===== config.mk =====
export PLATFORM = ihp-sg13g2
export DESIGN_NAME = bitstream_serializer
export DESIGN_NICKNAME = d
export VERILOG_FILES = /design/src/rtl/bitstream_serializer.sv
export SDC_FILE = /design/constraint.sdc
export NUM_CORES = 1
export LEC_CHECK = 0
export ABC_AREA = 1
export ABC_CLOCK_PERIOD_IN_PS = 2050
export BUFFER_PORTS_ARGS = -buffer_cell sg13g2_buf_2
export CORE_ASPECT_RATIO = 1.25
export CORE_MARGIN = 35
export CORE_UTILIZATION = 25
export DETAILED_ROUTE_END_ITERATION = 7
export PLACE_DENSITY = 0.47
export SETUP_SLACK_MARGIN = 0.15
export SLEW_MARGIN = 40
export SYNTH_ARGS = -nofsm -noshare
export SYNTH_HDL_FRONTEND = slang
export SYNTH_SLANG_ARGS = --single-unit
export TNS_END_PERCENT = 20

===== constraint.sdc =====
create_clock -name clk -period 2.05 [get_ports clk]
set_clock_uncertainty 0.1 [all_clocks]
set_input_delay 0.41 -clock clk [delete_from_list [all_inputs] [get_ports clk]]
set_output_delay 0.41 -clock clk [all_outputs]
set_load 0.01 [all_outputs]

===== src/rtl/bitstream_serializer.sv =====
// Serializes a session of parallel configuration words LSB-first onto one
// serial line, qualified by a per-target (SMU or SRU) stream valid.
module bitstream_serializer #(
  parameter int WORD_W = 32,
  parameter int LEN_W  = 16
) (
  input  logic              clk,
  input  logic              rst,
  input  logic              start,
  input  logic              target,
  input  logic [LEN_W-1:0]  bitLen,
  input  logic [WORD_W-1:0] wordIn,
  input  logic              wordValid,
  output logic              wordReady,
  input  logic              abort,
  output logic              bitstreamSerialOut,
  output logic              smuStreamValid,
  output logic              sruStreamValid,
  output logic              busy,
  output logic              done,
  output logic [1:0]        stateDbg
);

  localparam int CNT_W = $clog2(WORD_W + 1);

  typedef enum logic [1:0] {IDLE, FETCH, SHIFT, DONE} state_t;

  state_t            state;
  state_t            stateNext;
  logic              tgt;
  logic [LEN_W-1:0]  remaining;
  logic [CNT_W-1:0]  inCnt;
  logic [WORD_W-1:0] shiftReg;

  // Word handshake: a word transfers on any cycle where wordValid and
  // wordReady are both high at the rising edge. wordReady depends on state
  // only, so the producer may hold wordValid freely outside FETCH.
  assign wordReady = (state == FETCH);

  // Every output is a decode of registered state, target and shift register.
  assign busy               = (state != IDLE);
  assign done               = (state == DONE);
  assign bitstreamSerialOut = (state == SHIFT) & shiftReg[0];
  assign smuStreamValid     = (state == SHIFT) & ~tgt;
  assign sruStreamValid     = (state == SHIFT) & tgt;
  assign stateDbg           = state;

  always_ff @(posedge clk) begin
    if (rst) state <= IDLE;
    else     state <= stateNext;
  end

  always_comb begin
    stateNext = state;
    case (state)
      IDLE:  if (start) stateNext = (bitLen == '0) ? DONE : FETCH;
      FETCH: if (wordValid) stateNext = SHIFT;
      SHIFT: if (inCnt == CNT_W'(1))
               stateNext = (remaining == LEN_W'(1)) ? DONE : FETCH;
      DONE:  stateNext = IDLE;
      default: stateNext = IDLE;
    endcase
    // Abort cancels any active session but never a start taken in IDLE.
    if (abort && state != IDLE) stateNext = IDLE;
  end

  always_ff @(posedge clk) begin
    if (rst) begin
      tgt       <= 1'b0;
      remaining <= '0;
      inCnt     <= '0;
      shiftReg  <= '0;
    end else begin
      case (state)
        IDLE: if (start) begin
          tgt       <= target;
          remaining <= bitLen;
        end
        FETCH: if (wordValid) begin
          shiftReg <= wordIn;
          // A short final word only emits its low `remaining` bits.
          if (32'(remaining) >= 32'(WORD_W)) inCnt <= CNT_W'(WORD_W);
          else                               inCnt <= CNT_W'(remaining);
        end
        SHIFT: begin
          shiftReg  <= shiftReg >> 1;
          inCnt     <= inCnt - CNT_W'(1);
          remaining <= remaining - LEN_W'(1);
        end
        default: ;
      endcase
    end
  end

endmodule


===== ihp-sg13g2_excerpts/config.mk =====
# From ihp-sg13g2/config.mk (excerpt)
# The design's config.mk overrides what is set with ?=.
export DONT_USE_CELLS += \
sg13g2_lgcp_1 \
sg13g2_sighold \
sg13g2_slgcp_1 \
sg13g2_dfrbp_2
export IO_PLACER_V ?= Metal2
export IO_PLACER_H ?= Metal3
export MIN_ROUTING_LAYER    ?= Metal2
export MAX_ROUTING_LAYER    ?= Metal5

===== ihp-sg13g2_excerpts/tech.lef =====
# From ihp-sg13g2/lef/sg13g2_tech.lef (excerpt)
LAYER Metal2
  TYPE ROUTING ;
  DIRECTION VERTICAL ;
  PITCH 0.48 ;
  WIDTH 0.20 ;
END Metal2
LAYER Metal3
  TYPE ROUTING ;
  DIRECTION HORIZONTAL ;
  PITCH 0.42 ;
  WIDTH 0.20 ;
END Metal3
LAYER Metal4
  TYPE ROUTING ;
  DIRECTION VERTICAL ;
  PITCH 0.48 ;
  WIDTH 0.20 ;
END Metal4
LAYER Metal5
  TYPE ROUTING ;
  DIRECTION HORIZONTAL ;
  PITCH 0.42 ;
  WIDTH 0.20 ;
END Metal5
# From ihp-sg13g2/lef/sg13g2_stdcell.lef (excerpt)
SITE CoreSite
  CLASS CORE ;
  SIZE 0.48 BY 3.78 ;
END CoreSite

===== ihp-sg13g2_excerpts/setRC.tcl =====
# From ihp-sg13g2/setRC.tcl (excerpt)
# kohm/um and pF/um, for estimates until the routed wires are extracted.
set_layer_rc -layer Metal2 -resistance 2.53519E-03 -capacitance 1.69121E-04
set_layer_rc -layer Metal3 -resistance 1.54329E-03 -capacitance 1.82832E-04
set_layer_rc -layer Metal4 -resistance 6.31424E-04 -capacitance 1.66454E-04
set_layer_rc -layer Metal5 -resistance 6.84051E-04 -capacitance 8.57431E-05
set_wire_rc -signal -resistance 2.07259E-03 -capacitance 1.73072E-04
set_wire_rc -clock -resistance 2.48603E-03 -capacitance 1.44812E-04

===== ihp-sg13g2_excerpts/cells.lib =====
/* Excerpt of the cell library that the flow read, with its values unchanged. Cells: for some kinds
   of gate, the type with the most total area after synthesis (run 1). It also covers part of the
   worst setup path after layout (run 1). Some of that path's arcs have their delay table, with only
   the index points near the path's slews and loads. Everything else is left out. */
/* ihp-sg13g2/lib/sg13g2_stdcell_typ_1p20V_25C.lib */
library (sg13g2_stdcell_typ_1p20V_25C) {
  delay_model : table_lookup;
  capacitive_load_unit (1,pf);
  leakage_power_unit : "1pW";
  time_unit : "1ns";
  voltage_unit : "1V";
  nom_temperature : 25;
  nom_voltage : 1.2;
  operating_conditions (sg13g2_stdcell_typ_1p20V_25C) {
    process : 1;
    temperature : 25;
    voltage : 1.2;
  }
  lu_table_template (TIMING_DELAY_7x7ds1) {
    variable_1 : input_net_transition;
    variable_2 : total_output_net_capacitance;
  }
  cell (sg13g2_a21oi_1) {
    area : 9.072;
    cell_leakage_power : 114.477;
    pin (Y) {
      direction : "output";
      function : "!((A1*A2)+B1)";
    }
    pin (A1) {
      direction : "input";
      capacitance : 0.00301392;
    }
    pin (A2) {
      direction : "input";
      capacitance : 0.00304949;
    }
    pin (B1) {
      direction : "input";
      capacitance : 0.00287829;
    }
  }
  cell (sg13g2_buf_1) {
    area : 7.2576;
    pin (X) {
      direction : "output";
      function : "A";
      timing () {
        related_pin : "A";
        timing_sense : positive_unate;
        timing_type : combinational;
        cell_fall (TIMING_DELAY_7x7ds1) {
          index_1 ("0.0186, 0.0966, 0.174");
          index_2 ("0.001, 0.0234, 0.039");
          values ( \
            "0.0526983, 0.107891, 0.142774", \
            "0.0854813, 0.142136, 0.177085", \
            "0.105421, 0.163464, 0.198522" \
          );
        }
      }
    }
    pin (A) {
      direction : "input";
      capacitance : 0.00226339;
    }
  }
  cell (sg13g2_buf_2) {
    area : 9.072;
    pin (X) {
      direction : "output";
      function : "A";
      timing () {
        related_pin : "A";
        timing_sense : positive_unate;
        timing_type : combinational;
        cell_rise (TIMING_DELAY_7x7ds1) {
          index_1 ("0.0186, 0.0966");
          index_2 ("0.001, 0.0468");
          values ( \
            "0.0560683, 0.126202", \
            "0.0935084, 0.164723" \
          );
        }
      }
    }
    pin (A) {
      direction : "input";
      capacitance : 0.00261926;
    }
  }
  cell (sg13g2_dfrbpq_1) {
    area : 48.9888;
    cell_leakage_power : 510.516;
    pin (Q) {
      direction : "output";
      function : "IQ";
      timing () {
        related_pin : "CLK";
        timing_sense : non_unate;
        timing_type : rising_edge;
        cell_fall (TIMING_DELAY_7x7ds1) {
          index_1 ("0.0186, 0.0966");
          index_2 ("0.001, 0.0234");
          values ( \
            "0.154285, 0.209118", \
            "0.191894, 0.246853" \
          );
        }
      }
    }
    pin (CLK) {
      direction : "input";
      capacitance : 0.00276968;
    }
    pin (D) {
      direction : "input";
      capacitance : 0.00141962;
    }
    pin (RESET_B) {
      direction : "input";
      capacitance : 0.00508666;
    }
    ff (IQ,IQN) {
      clear : "RESET_B'";
      clocked_on : "CLK";
      next_state : "D";
    }
  }
  cell (sg13g2_inv_1) {
    area : 5.4432;
    pin (Y) {
      direction : "output";
      function : "!(A)";
      timing () {
        related_pin : "A";
        timing_sense : negative_unate;
        timing_type : combinational;
        cell_rise (TIMING_DELAY_7x7ds1) {
          index_1 ("0.0186, 0.0966, 0.174");
          index_2 ("0.0234, 0.039");
          values ( \
            "0.0848969, 0.128137", \
            "0.127379, 0.172342", \
            "0.16103, 0.211237" \
          );
        }
      }
    }
    pin (A) {
      direction : "input";
      capacitance : 0.00286745;
    }
  }
  cell (sg13g2_nand2_1) {
    area : 7.2576;
    cell_leakage_power : 81.2456;
    pin (Y) {
      direction : "output";
      function : "!(A*B)";
    }
    pin (A) {
      direction : "input";
      capacitance : 0.00288593;
    }
    pin (B) {
      direction : "input";
      capacitance : 0.00297812;
    }
  }
  cell (sg13g2_nand2_2) {
    area : 10.8864;
    pin (Y) {
      direction : "output";
      function : "!(A*B)";
      timing () {
        related_pin : "A";
        timing_sense : negative_unate;
        timing_type : combinational;
        cell_fall (TIMING_DELAY_7x7ds1) {
          index_1 ("0.0966, 0.174, 0.3294");
          index_2 ("0.001, 0.0468");
          values ( \
            "0.0486642, 0.169885", \
            "0.0604594, 0.205843", \
            "0.0763355, 0.262417" \
          );
        }
      }
    }
    pin (A) {
      direction : "input";
      capacitance : 0.00559162;
    }
    pin (B) {
      direction : "input";
      capacitance : 0.00571313;
    }
  }
  cell (sg13g2_nor2_1) {
    area : 7.2576;
    pin (Y) {
      direction : "output";
      function : "!(A+B)";
      timing () {
        related_pin : "B";
        timing_sense : negative_unate;
        timing_type : combinational;
        cell_rise (TIMING_DELAY_7x7ds1) {
          index_1 ("0.0966, 0.174, 0.3294");
          index_2 ("0.001, 0.0234");
          values ( \
            "0.0583183, 0.203188", \
            "0.0706742, 0.236449", \
            "0.0875366, 0.294866" \
          );
        }
      }
    }
    pin (A) {
      direction : "input";
      capacitance : 0.00304068;
    }
    pin (B) {
      direction : "input";
      capacitance : 0.00291906;
    }
  }
  cell (sg13g2_o21ai_1) {
    area : 9.072;
    cell_leakage_power : 126.64;
    pin (Y) {
      direction : "output";
      function : "!((A1+A2)*B1)";
    }
    pin (A1) {
      direction : "input";
      capacitance : 0.00337155;
    }
    pin (A2) {
      direction : "input";
      capacitance : 0.0033406;
    }
    pin (B1) {
      direction : "input";
      capacitance : 0.00320963;
    }
  }
}

After elaboration in Yosys (flattened, before gate mapping)
Cells that the tools add are included.
{"block": "classes", "n_shift": 0, "muxes": 13, "n_eq_ne": 8, "multipliers": 0, "reduce_logical": 11, "n_bitwise": 4, "n_div": 0, "addsub": 2, "magnitude_cmp": 1}
{"op": "case mux 32 bit (2 select lines)", "n": 1}
{"op": "two-way mux 32 bit", "n": 1}
{"op": "case mux 16 bit (2 select lines)", "n": 1}
{"op": "== test 16 x 1 -> 1 bit (second input constant)", "n": 1}
{"op": "greater-or-equal comparator 16 x 6 -> 1 bit (second input constant)", "n": 1}
{"op": "zero test 16 bit", "n": 1}
{"op": "two-way mux 16 bit", "n": 1}
{"op": "subtractor 16 x 1 -> 16 bit (second input constant)", "n": 1}
{"op": "two-way mux 6 bit", "n": 2}
{"op": "case mux 6 bit (2 select lines)", "n": 1}
{"op": "two-way mux 2 bit", "n": 5}
{"op": "case mux 2 bit (4 select lines)", "n": 1}
{"op": "== test 6 x 1 -> 1 bit (second input constant)", "n": 1}
{"op": "AND reduction 2 bit", "n": 3}
{"op": "nonzero test 2 bit", "n": 3}
{"op": "subtractor 6 x 1 -> 6 bit (second input constant)", "n": 1}
{"op": "== test 2 bit (second input constant)", "n": 2}
{"op": "inequality test 2 bit (second input constant)", "n": 2}
{"op": "AND 1 bit", "n": 3}
{"op": "AND reduction 3 bit", "n": 1}
{"op": "== test 2 x 1 -> 1 bit (second input constant)", "n": 1}
{"op": "zero test 2 bit", "n": 1}
{"op": "inequality test 2 x 1 -> 1 bit (second input constant)", "n": 1}
{"op": "OR reduction 2 bit", "n": 1}
{"op": "other kinds (2)", "n": 2}
{"block": "word_totals", "latch_bits": 0, "regBits": 57, "ram_bits": 0, "n_memories": 0, "inputBits": 54, "output_inout_bits": 8, "rom_bits": 0}

Depth between registers and ports, before layout
Gate-level depths: netlist (run 1).
{"block": "depth", "ltp_word": 4, "depth_mapped": 9, "ltp_nobuf": 9}

Least setup slack after synthesis (run 1)
OpenSTA, ideal clock, no wires.
{"block": "synth_timing", "path_kind": "flip-flop to output port", "start": "reg state[1], in the netlist stateDbg[1]", "end": "out bitstreamSerialOut", "setup_slack_ns": 0.721, "required_ns": 1.540, "path_stages_with_launch": 6, "t_arrival_ns": 0.819, "path_cell_list": "dfrbpq_1 > buf_2 > nand2_2 > buf_1 > buf_1 > nor2b_1"}
{"block": "synth_between", "elab_chain_cells": 2}
{"element": "from (decl)", "line_no": "28", "rtl": "state_t state;"}
{"element": "from (signal assigned)", "line_no": "50", "rtl": "else state <= stateNext;"}
{"element": "== test 2 bit", "line_no": "43", "rtl": "assign bitstreamSerialOut = (state == SHIFT) & shiftReg[0];"}
{"element": "AND 1 bit", "line_no": "43"}
{"element": "to (decl)", "line_no": "16", "rtl": "output logic bitstreamSerialOut,"}
No other way between the ends.

Final worst setup path (run 1)
{"block": "layout_timing", "start": "reg state[0], in the netlist stateDbg[0]", "end": "out smuStreamValid"}
{"block": "layout_between", "elab_chain_cells": 2}
{"element": "== test 2 bit", "line_no": "44", "rtl": "assign smuStreamValid = (state == SHIFT) & ~tgt;"}
{"element": "AND 1 bit", "line_no": "44"}
{"element": "to (decl)", "line_no": "17", "rtl": "output logic smuStreamValid,"}
No other way between the ends.

Use of the excerpt's cells after synthesis (run 1)
{"cell": "dfrbpq_1", "n": 57, "area_um2": 2792.4}
{"cell": "a21oi_1", "n": 61, "area_um2": 553.4}
{"cell": "nand2_1", "n": 50, "area_um2": 362.9}
{"cell": "o21ai_1", "n": 34, "area_um2": 308.4}
{"cell": "nor2_1", "n": 29, "area_um2": 210.5}
{"cell": "inv_1", "n": 31, "area_um2": 168.7}
{"cell": "buf_1", "n": 16, "area_um2": 116.1}
{"cell": "buf_2", "n": 6, "area_um2": 54.4}
{"cell": "nand2_2", "n": 4, "area_um2": 43.5}
{"cell": "types not in the excerpt (19)", "n": 111, "area_um2": 1160.7}
{"cell": "total", "n": 399, "area_um2": 5771.1}

Slew, load and delay along the final worst setup path (run 1)
Loads are pin plus wire capacitance. Wire resistance can move a delay away from a plain table lookup.
{"block": "layout_path_start", "path_kind": "flip-flop to output port", "launch_clk_at_ns": 0.2902}
{"cell": "dfrbpq_1", "arc": "CLK -> Q", "edge_in_out": "rise -> fall", "input_wire_delay_ns": 0.0000, "in_slew_ns": 0.0277, "load_cap_pF": 0.0159, "cell_delay_ns": 0.1950, "t_out_ns": 0.4851}
{"cell": "inv_1", "arc": "A -> Y", "edge_in_out": "fall -> rise", "input_wire_delay_ns": 0.0002, "in_slew_ns": 0.0567, "load_cap_pF": 0.0236, "cell_delay_ns": 0.1061, "t_out_ns": 0.5915}
{"cell": "nand2_2", "arc": "A -> Y", "edge_in_out": "rise -> fall", "input_wire_delay_ns": 0.0001, "in_slew_ns": 0.1038, "load_cap_pF": 0.0464, "cell_delay_ns": 0.1716, "t_out_ns": 0.7632}
{"cell": "buf_1", "arc": "A -> X", "edge_in_out": "fall -> fall", "input_wire_delay_ns": 0.0011, "in_slew_ns": 0.1531, "load_cap_pF": 0.0316, "cell_delay_ns": 0.1757, "t_out_ns": 0.9400}
{"cell": "nor2_1", "arc": "B -> Y", "edge_in_out": "fall -> rise", "input_wire_delay_ns": 0.0008, "in_slew_ns": 0.1046, "load_cap_pF": 0.0038, "cell_delay_ns": 0.0779, "t_out_ns": 1.0187}
{"cell": "buf_2", "arc": "A -> X", "edge_in_out": "rise -> rise", "input_wire_delay_ns": 0.0000, "in_slew_ns": 0.0644, "load_cap_pF": 0.0162, "cell_delay_ns": 0.1014, "t_out_ns": 1.1201}
{"block": "layout_capture", "t_arrival_ns": 1.1203, "required_ns": 1.5400, "setup_slack_ns": 0.4197}

==> results.cfg, run 1 <==
[place]
portBuffers = 61
pre_cts_ws_ns = 0.454
place_congestion = 0.521
dpl.hpwl_um = 11400

[yosys]
yosys.area.top_type = dfrbpq_1
ys.flop_type = dfrbpq_1
ys_top_cells_by_area = dfrbpq_1 (48%), a21oi_1 (9.6%), nand2_1 (6.3%)
synth_compound_area_frac = 0.210
synthCells = 399
yosysWarnings = 1
yosysTopAreaCellShare = 0.484
synth.distinct_cells = 28
ys_seq_area_frac = 0.484
synth_area_per_cell_um2 = 14.5
synth_xor_area_frac = 0.00503
synth_comb_area_leader = simple AND/OR/NAND/NOR gates
ys_ff_latch = 57
synth-simple-area-share = 0.234
syn_area_um2 = 5770
synth_mux_area_frac = 0
synth_most_common_cell = a21oi_1
synthTopCellsByCount = a21oi_1 (61), dfrbpq_1 (57), nand2_1 (50), o21ai_1 (34)

[grt]
grt_max_degree = 17
grt_pass1_vias = 3161
overflow = 0
grt_first_pass_wirelength_um = 21400
grt_antenna_before_repair = 0
grt_usage = 0.0389

[critical_path]
ff2ff_setup_slack_ns = 0.51
worstReg2RegEnd = shiftReg[6]
path_cells = inv_1 > nand2_2 > buf_1 > nor2_1 > buf_2
crit_start = stateDbg[0]
cp.required_ns = 1.54
cpPeakStageDelay_ns = 0.19
cp-end-kind = output pin
r2r-start = stateDbg[0]
crit_arrival_ns = 1.12
cp_max_fo = 8
rr_worst_depth = 9
cpMaxStageDelayCell = dfrbpq_1
endpoint = smuStreamValid
start_kind = register
critPathKind = register to output pin

[route]
avgRoutedWirePerCell_um = 25.4
metal4WireLength_um = 159
routed.top_layer = Metal4
drc = 0
initialDrtViolationCount = 146
drt-vias-per-instance = 5.43
num_vias = 2988
antenna_left = 0
drt_wl_total_um = 14000
wl_metal3_um = 6220
route.layer.metal2.wl_um = 7600
first_pass_iters = 4

[sta]
hold_viol = 0
slew_violations = 0
maxSlewHeadroom = 0.846
setup_tns_ns = 0
rsz0062_at_grt = no
final-setup-viol-count = 0
tightest_slew_ns = 0.386
setup_ws_ns = 0.420
min_period_ns = 1.63
fmax_mhz = 613
fanout_violations = 1
fin_crit_sh = 0.795

[clock_network]
clockRootBuffer = buf_8
cts_max_path_buffers = 2
clk_latency_ns = 0.29
cts_resized = 0
clkTransAtPathRegs_ns = 0.03
cts_made_buffers = 17
numClockSinks = 57
htree_levels = 4
cts_setup_buffers = 0
cts_tree = built
hold_buffers = 0

[final_layout]
n_fill_cell = 1553
layout.nets = 599
drive_above_1_share = 0.162
area_growth_pct = 31.1
antenna_cells = 0

[floorplanning]
row_count = 44
n_tap_cell = 0
io_pins = 62
die-width_um = 206
die_h_um = 240
start_util = 0.255
fp.coreArea_um2 = 22600
dieArea_um2 = 49400

[power_and_ir_drop]
cellPowerDensity_nw_per_um2 = 703
ir_worst_vdd_uv = 8610
p_leak_nw = 965

[flow_run]
drv_cap = 0

[run_status]
violations = max-fanout violations
status = finished with violations

[hold_path]
hold_path_class = primary input to register
hp-start = rst
-- cells in the final DEF, fill, tap and decap left out --
cell	count
a21o_1	4
a21oi_1	61
a221oi_1	11
a22oi_1	13
and2_1	2
and3_1	1
buf_1	33
buf_16	16
buf_2	61
buf_8	1
dfrbpq_1	57
inv_1	38
inv_2	2
nand2_1	50
nand2_2	4
nand2b_1	10
nand3_1	14
nand3b_1	1
nand4_1	3
nor2_1	29
nor2_2	4
nor2b_1	31
nor3_1	5
nor3_2	1
nor4_1	5
o21ai_1	34
tiehi	57
xnor2_1	1
xor2_1	1
-- per-layer routing --
metal   global-route usage  up-vias
Metal5                   0        -
Metal4                   0        0
Metal3              0.0632       31
Metal2              0.0955     1310
Metal1                   -     1647
-- final cells by class --
type | count | area, um2 | area share
Clock buffer | 17 | 749 | 0.0991
Clock inverter | 7 | 38.1 | 0.00504
Inverter | 33 | 183 | 0.0242
Multi-Input combinational cell | 285 | 2590 | 0.343
Sequential cell | 57 | 2790 | 0.369
Tie cell | 57 | 414 | 0.0547
Timing Repair Buffer | 94 | 793 | 0.105
-- critical path: cells and delay by family (launching register included) --
family,cells,cell delay (ns)
buffers and inverters,3,0.39
and+or+nand+nor,2,0.25
DFF,1,0.19
-- flip-flops by register name, indices dropped and copies added (netlist names) --
| register | flops |
|---|---|
| inCnt | 6 |
| remaining | 16 |
| shiftReg | 32 |
| stateDbg | 2 |
| tgt | 1 |
-- through the flow --
stage / cells / utilization / power [mW] / hold slack [ns] / instance area, um2
3_5_place_dp: 526 / 0.300 / 3.73 / 0.202 / 6780
4_1_cts: 550 / 0.335 / 5.37 / 0.159 / 7560
6_report: 550 / 0.335 / 5.32 / 0.186 / 7560
3_3_place_gp: 526 / 0.300 / 3.73 / 0.198 / 6780
5_1_grt: 550 / 0.335 / 5.65 / 0.163 / 7560
2_1_floorplan: 455 / - / 3.27 / 0.183 / 6180
-- power breakdown --
part	internal [mW]	switching [mW]
clock network	1.17	0.441
logic	0.577	0.935
registers	2.03	0.164
-- cell families after synthesis --
kind of cell / Yosys count
buf+inv: 56
flops: 57
xor+xnor: 2
simple gates: 160
compound gates: 123
other cells: 1
-- worst min-delay path by stage --
stage / to / slack, ns / cells past startpoint
after floorplan: remaining[8] / 0.18 / 2
after CTS: tgt / 0.16 / 3
after global routing: tgt / 0.16 / 3
after detailed placement: remaining[8] / 0.20 / 2
after global placement: remaining[8] / 0.20 / 2
final: shiftReg[16] / 0.19 / 2
No activity file was read; power rests on OpenSTA's default activity.
==> run 2, diff against run 1 <==
--- a/config.mk
+++ b/config.mk
@@ -5,8 +5,8 @@
 export SDC_FILE = /design/constraint.sdc
 export NUM_CORES = 1
 export LEC_CHECK = 0
-export ABC_AREA = 1
-export ABC_CLOCK_PERIOD_IN_PS = 2050
+export ABC_AREA = 0
+export ABC_CLOCK_PERIOD_IN_PS = 1500
 export BUFFER_PORTS_ARGS = -buffer_cell sg13g2_buf_2
 export CORE_ASPECT_RATIO = 1.25
 export CORE_MARGIN = 35
==> constraint.sdc (replaced) <==
create_clock -name clk -period 1.5 [get_ports clk]
set_clock_uncertainty 0.1 [all_clocks]
set_input_delay 0.3 -clock clk [delete_from_list [all_inputs] [get_ports clk]]
set_output_delay 0.3 -clock clk [all_outputs]
set_load 0.01 [all_outputs]
==> results.cfg, run 2 <==
[run_status]
status = finished with violations
violations = max-fanout violations

[final_layout]
largest-register = shiftReg
mostFrequentLayoutCell = buf_2
area_growth_pct = 38.4
antenna_cells = 0
layout_common_cells = buf_2 (68), tiehi (57), dfrbpq_1 (55), a21oi_1 (46), buf_1 (46)
layout.nets = 597
reg_top3 = shiftReg x32, remaining x16, inCnt x6
final_area_um2 = 7900
drive_above_1_share = 0.195
largest_reg_flops = 32
n_fill_cell = 1469

[sta]
fanout_violations = 1
tightest_slew_ns = 0.332
slew_violations = 0
rsz0062_at_grt = yes
final-setup-viol-count = 0
setup_tns_ns = 0
hold_viol = 0
maxSlewHeadroom = 0.868
min_period_ns = 1.38
fmax_mhz = 724
fin_crit_sh = 0.920

[floorplanning]
die-width_um = 205
io_pins = 62
die_h_um = 239
n_tap_cell = 0
start_util = 0.260
row_count = 43
fp.coreArea_um2 = 21900
dieArea_um2 = 49000

[clock_network]
clockRootBuffer = buf_8
htree_levels = 4
cts_max_path_buffers = 2
cts_made_buffers = 17
numClockSinks = 57
clk_latency_ns = 0.30
cts_tree = built
hold_buffers = 0
clkTransAtPathRegs_ns = 0.03

[route]
avgRoutedWirePerCell_um = 28.0
drt-vias-per-instance = 5.89
num_vias = 3226
first_pass_iters = 4
drc = 0
initialDrtViolationCount = 187
antenna_left = 0
drt_wl_total_um = 15400

[power_and_ir_drop]
p_leak_nw = 911
ir_worst_vdd_uv = 6060
cellPowerDensity_nw_per_um2 = 662

[grt]
grt_first_pass_wirelength_um = 23300
grt_pass1_vias = 3341
grt_usage = 0.0428
overflow = 0
grt_max_degree = 17
grt_antenna_before_repair = 0

[yosys]
yosys.area.top_type = dfrbpq_1
ys_seq_area_frac = 0.489
synth.distinct_cells = 30
ys_top_cells_by_area = dfrbpq_1 (49%), a21oi_1 (7.3%), a221oi_1 (5.6%)
synthCells = 373
yosysTopAreaCellShare = 0.489
ys.flop_type = dfrbpq_1
yosysWarnings = 1
synth_area_per_cell_um2 = 15.3
synth_most_common_cell = dfrbpq_1
ys_ff_latch = 57
syn_area_um2 = 5710
synthTopCellsByCount = dfrbpq_1 (57), a21oi_1 (46), nor2_1 (40), nand2_1 (29), buf_1 (25)

[critical_path]
cp_max_fo = 4
crit_arrival_ns = 0.98
critPathKind = register to output pin
cp.required_ns = 1.10
cp-end-kind = output pin
start_kind = register

[place]
portBuffers = 61
dpl_cell_area_um2 = 6890
place_congestion = 0.507
dpl.hpwl_um = 12000

[hold_path]
hold_path_class = primary input to register

[flow_run]
drv_cap = 0
run 2: cell types whose count changed after synthesis, sizes merged, moves of 7 or more:
cell    change
nand2      -25
nor2        +9
a21oi      -14
nor3       +15
nor4        +7
nand3       -8
and2       +19
inv        -20
o21ai      -10
nor2b      -29
a221oi     +11
a22oi       +7
run 2: worst paths after layout:
check,from,to,slack [ns],depth (start not counted)
setup / recovery,stateDbg[0],smuStreamValid,0.12,6
hold / removal,wordIn[31],shiftReg[31],0.08,3
setup reg to reg,stateDbg[0],remaining[7],0.18,8
hold reg to reg,shiftReg[27],shiftReg[27],0.20,2
run 2: per-stage QoR:
step | worst slack (ns) | util | power, mW | std cells | hold slack (ns)
2_1_floorplan | 0.221 | - | 2.71 | 429 | 0.176
3_3_place_gp | 0.0904 | 0.314 | 2.96 | 513 | 0.188
3_5_place_dp | 0.0794 | 0.314 | 2.96 | 513 | 0.192
4_1_cts | 0.0912 | 0.358 | 5.26 | 546 | 0.0531
5_1_grt | 0.0448 | 0.360 | 5.43 | 548 | 0.0673
6_report | 0.120 | 0.360 | 5.23 | 548 | 0.0785
run 2: layer usage:
layer | global-route usage | vias to the layer above | wire length [um]
Metal1 | - | 1687 | -
Metal3 | 0.0666 | 65 | 6620
Metal4 | 0 | 0 | 313
Metal2 | 0.109 | 1474 | 8420
Metal5 | 0 | - | 0
run 2: final cells by class:
type | count | area (um2) | area share
Inverter | 13 | 72.6 | 0.00918
Sequential cell | 57 | 2800 | 0.354
Multi-Input combinational cell | 275 | 2670 | 0.338
Clock inverter | 7 | 38.1 | 0.00482
Timing Repair Buffer | 122 | 1160 | 0.147
Clock buffer | 17 | 749 | 0.0948
Tie cell | 57 | 414 | 0.0524
run 2: critical path, stage by stage (launching register included):
cell      delay, ns
dfrbpq_2       0.20
nand2b_2       0.13
buf_8          0.09
buf_16         0.07
buf_16         0.07
nor2_2         0.04
buf_2          0.09
run 2: power breakdown:
group	switching, mW	internal (mW)
sequential	0.0722	2.25
combinational	0.390	0.295
clock	0.613	1.61
run 2: cells by family after synthesis:
family	count (synthesis)	synth area share
AND/OR/NAND/NOR	158	0.244
AO/OA/AOI/OAI	114	0.210
flip-flops	57	0.489
buffers and inverters	40	0.0474
XOR/XNOR	3	0.00763
other	1	0.00127
run 2: what timing repair did:
item / in CTS / in global routing
endpoints found under the hold margin: 0 / 0
pin swaps: 1 / 1
setup endpoints to repair: 19 / 28
setup buffers: 9 / 2
gates resized for setup: 14 / 6
==> run 3, diff against run 2 <==
--- a/config.mk
+++ b/config.mk
@@ -13,7 +13,7 @@
 export CORE_UTILIZATION = 25
 export DETAILED_ROUTE_END_ITERATION = 7
 export PLACE_DENSITY = 0.47
-export SETUP_SLACK_MARGIN = 0.15
+export SETUP_SLACK_MARGIN = 0.3
 export SLEW_MARGIN = 40
 export SYNTH_ARGS = -nofsm -noshare
 export SYNTH_HDL_FRONTEND = slang
==> results.cfg, run 3 (synthesis gave the netlist of run 2 again) <==
[run_status]
status = finished with violations
violations = max-fanout violations

[route]
first_pass_iters = 4
initialDrtViolationCount = 172
route.layer.metal2.wl_um = 9150
drt-vias-per-instance = 5.77
avgRoutedWirePerCell_um = 27.7
antenna_left = 0
drc = 0
drt_wl_total_um = 16200
num_vias = 3372
wl_metal3_um = 6550
metal4WireLength_um = 492

[sta]
setup_ws_ns = 0.0994
setup_tns_ns = 0
hold_viol = 0
fanout_violations = 1
fmax_mhz = 714
slew_violations = 0
whs_ns = 0.0667
final-setup-viol-count = 0
fin_crit_sh = 0.934
maxSlewHeadroom = 0.923
rsz0062_at_grt = yes
min_period_ns = 1.40
tightest_slew_ns = 0.194

[final_layout]
mostFrequentLayoutCell = buf_2
area_growth_pct = 47.6
antenna_cells = 0
largest_reg_flops = 32
drive_above_1_share = 0.265
final_area_um2 = 8420
reg_top3 = shiftReg x32, remaining x16, inCnt x6
largest-register = shiftReg
layout.nets = 633
layout_common_cells = buf_2 (84), tiehi (57), buf_1 (52), dfrbpq_1 (46), a21oi_1 (45)

[place]
portBuffers = 61
pre_cts_ws_ns = 0.109
place_congestion = 0.506
dpl_cell_area_um2 = 6890
dpl.hpwl_um = 12100

[floorplanning]
start_util = 0.260
die-width_um = 205
n_tap_cell = 0
dieArea_um2 = 49000
die_h_um = 239
row_count = 43
fp.coreArea_um2 = 21900
io_pins = 62

[critical_path]
cp.required_ns = 1.10
crit_arrival_ns = 1.00
critPathKind = register to output pin
cp_max_fo = 4
cp-end-kind = output pin
start_kind = register

[grt]
grt_first_pass_wirelength_um = 23900
grt_pass1_vias = 3424
grt_usage = 0.0440
grt_antenna_before_repair = 0
overflow = 0
grt_max_degree = 17

[clock_network]
htree_levels = 4
cts_made_buffers = 17
cts_tree = built
clk_latency_ns = 0.30
clkTransAtPathRegs_ns = 0.03
clockRootBuffer = buf_8
numClockSinks = 57
cts_max_path_buffers = 2

[power_and_ir_drop]
cellPowerDensity_nw_per_um2 = 637
ir_worst_vdd_uv = 8890
p_leak_nw = 890

[hold_path]
hold_path_class = primary input to register

[flow_run]
drv_cap = 0
## run 3: cell count changes in the layout (fill, tap and decap cells not counted), sizes merged
cell / previous run / this run
buf: 139 / 175
## run 3: worst max-delay path, cell delays in order (launching register included)
cell      delay [ns]
dfrbpq_2        0.21
inv_2           0.04
nor2_2          0.11
buf_2           0.11
buf_8           0.07
and2_1          0.08
buf_2           0.08
## run 3: final timing paths
path           startpoint            endpoint  slack [ns]  cells past startpoint
min reg2reg  shiftReg[24]        shiftReg[24]        0.19                      2
max reg2reg   stateDbg[1]        remaining[6]        0.14                     14
max           stateDbg[1]  bitstreamSerialOut         0.1                      6
min                target                 tgt        0.07                      3
## run 3: power breakdown
part           switching [mW]  total (mW)  internal, mW
Clock                   0.615        2.22          1.61
Combinational           0.420       0.802         0.382
Sequential             0.0815        2.34          2.26
Total                    1.12        5.36          4.25
## run 3: cell type report
type                            count  area [um2]
Timing Repair Buffer              158        1630
Inverter                           13        74.4
Fill cell                        1433       13500
Clock buffer                       17         749
Clock inverter                      7        38.1
Tie cell                           57         414
Multi-Input combinational cell    275        2710
Sequential cell                    57        2810
## run 3: metal layers
layer | global-route usage | vias to the layer above | share of wire
Metal5 | 0 | - | 0
Metal4 | 0.000349 | 0 | 0.030
Metal3 | 0.0651 | 69 | 0.40
Metal2 | 0.116 | 1540 | 0.57
Metal1 | - | 1763 | -
## run 3: stage by stage
stage           util  cells  power [mW]
2_1_floorplan      -    429        2.71
3_3_place_gp   0.314    515        2.96
3_5_place_dp   0.314    515        2.96
4_1_cts        0.373    571        5.33
5_1_grt        0.384    584        5.58
6_report       0.384    584        5.36
## run 3: timing repair
action | CTS | global route
hold buffers | 0 | 0
setup buffers | 32 | 13
pin swaps | 8 | 18
setup endpoints to repair | 58 | 60
gates resized for setup | 44 | 32
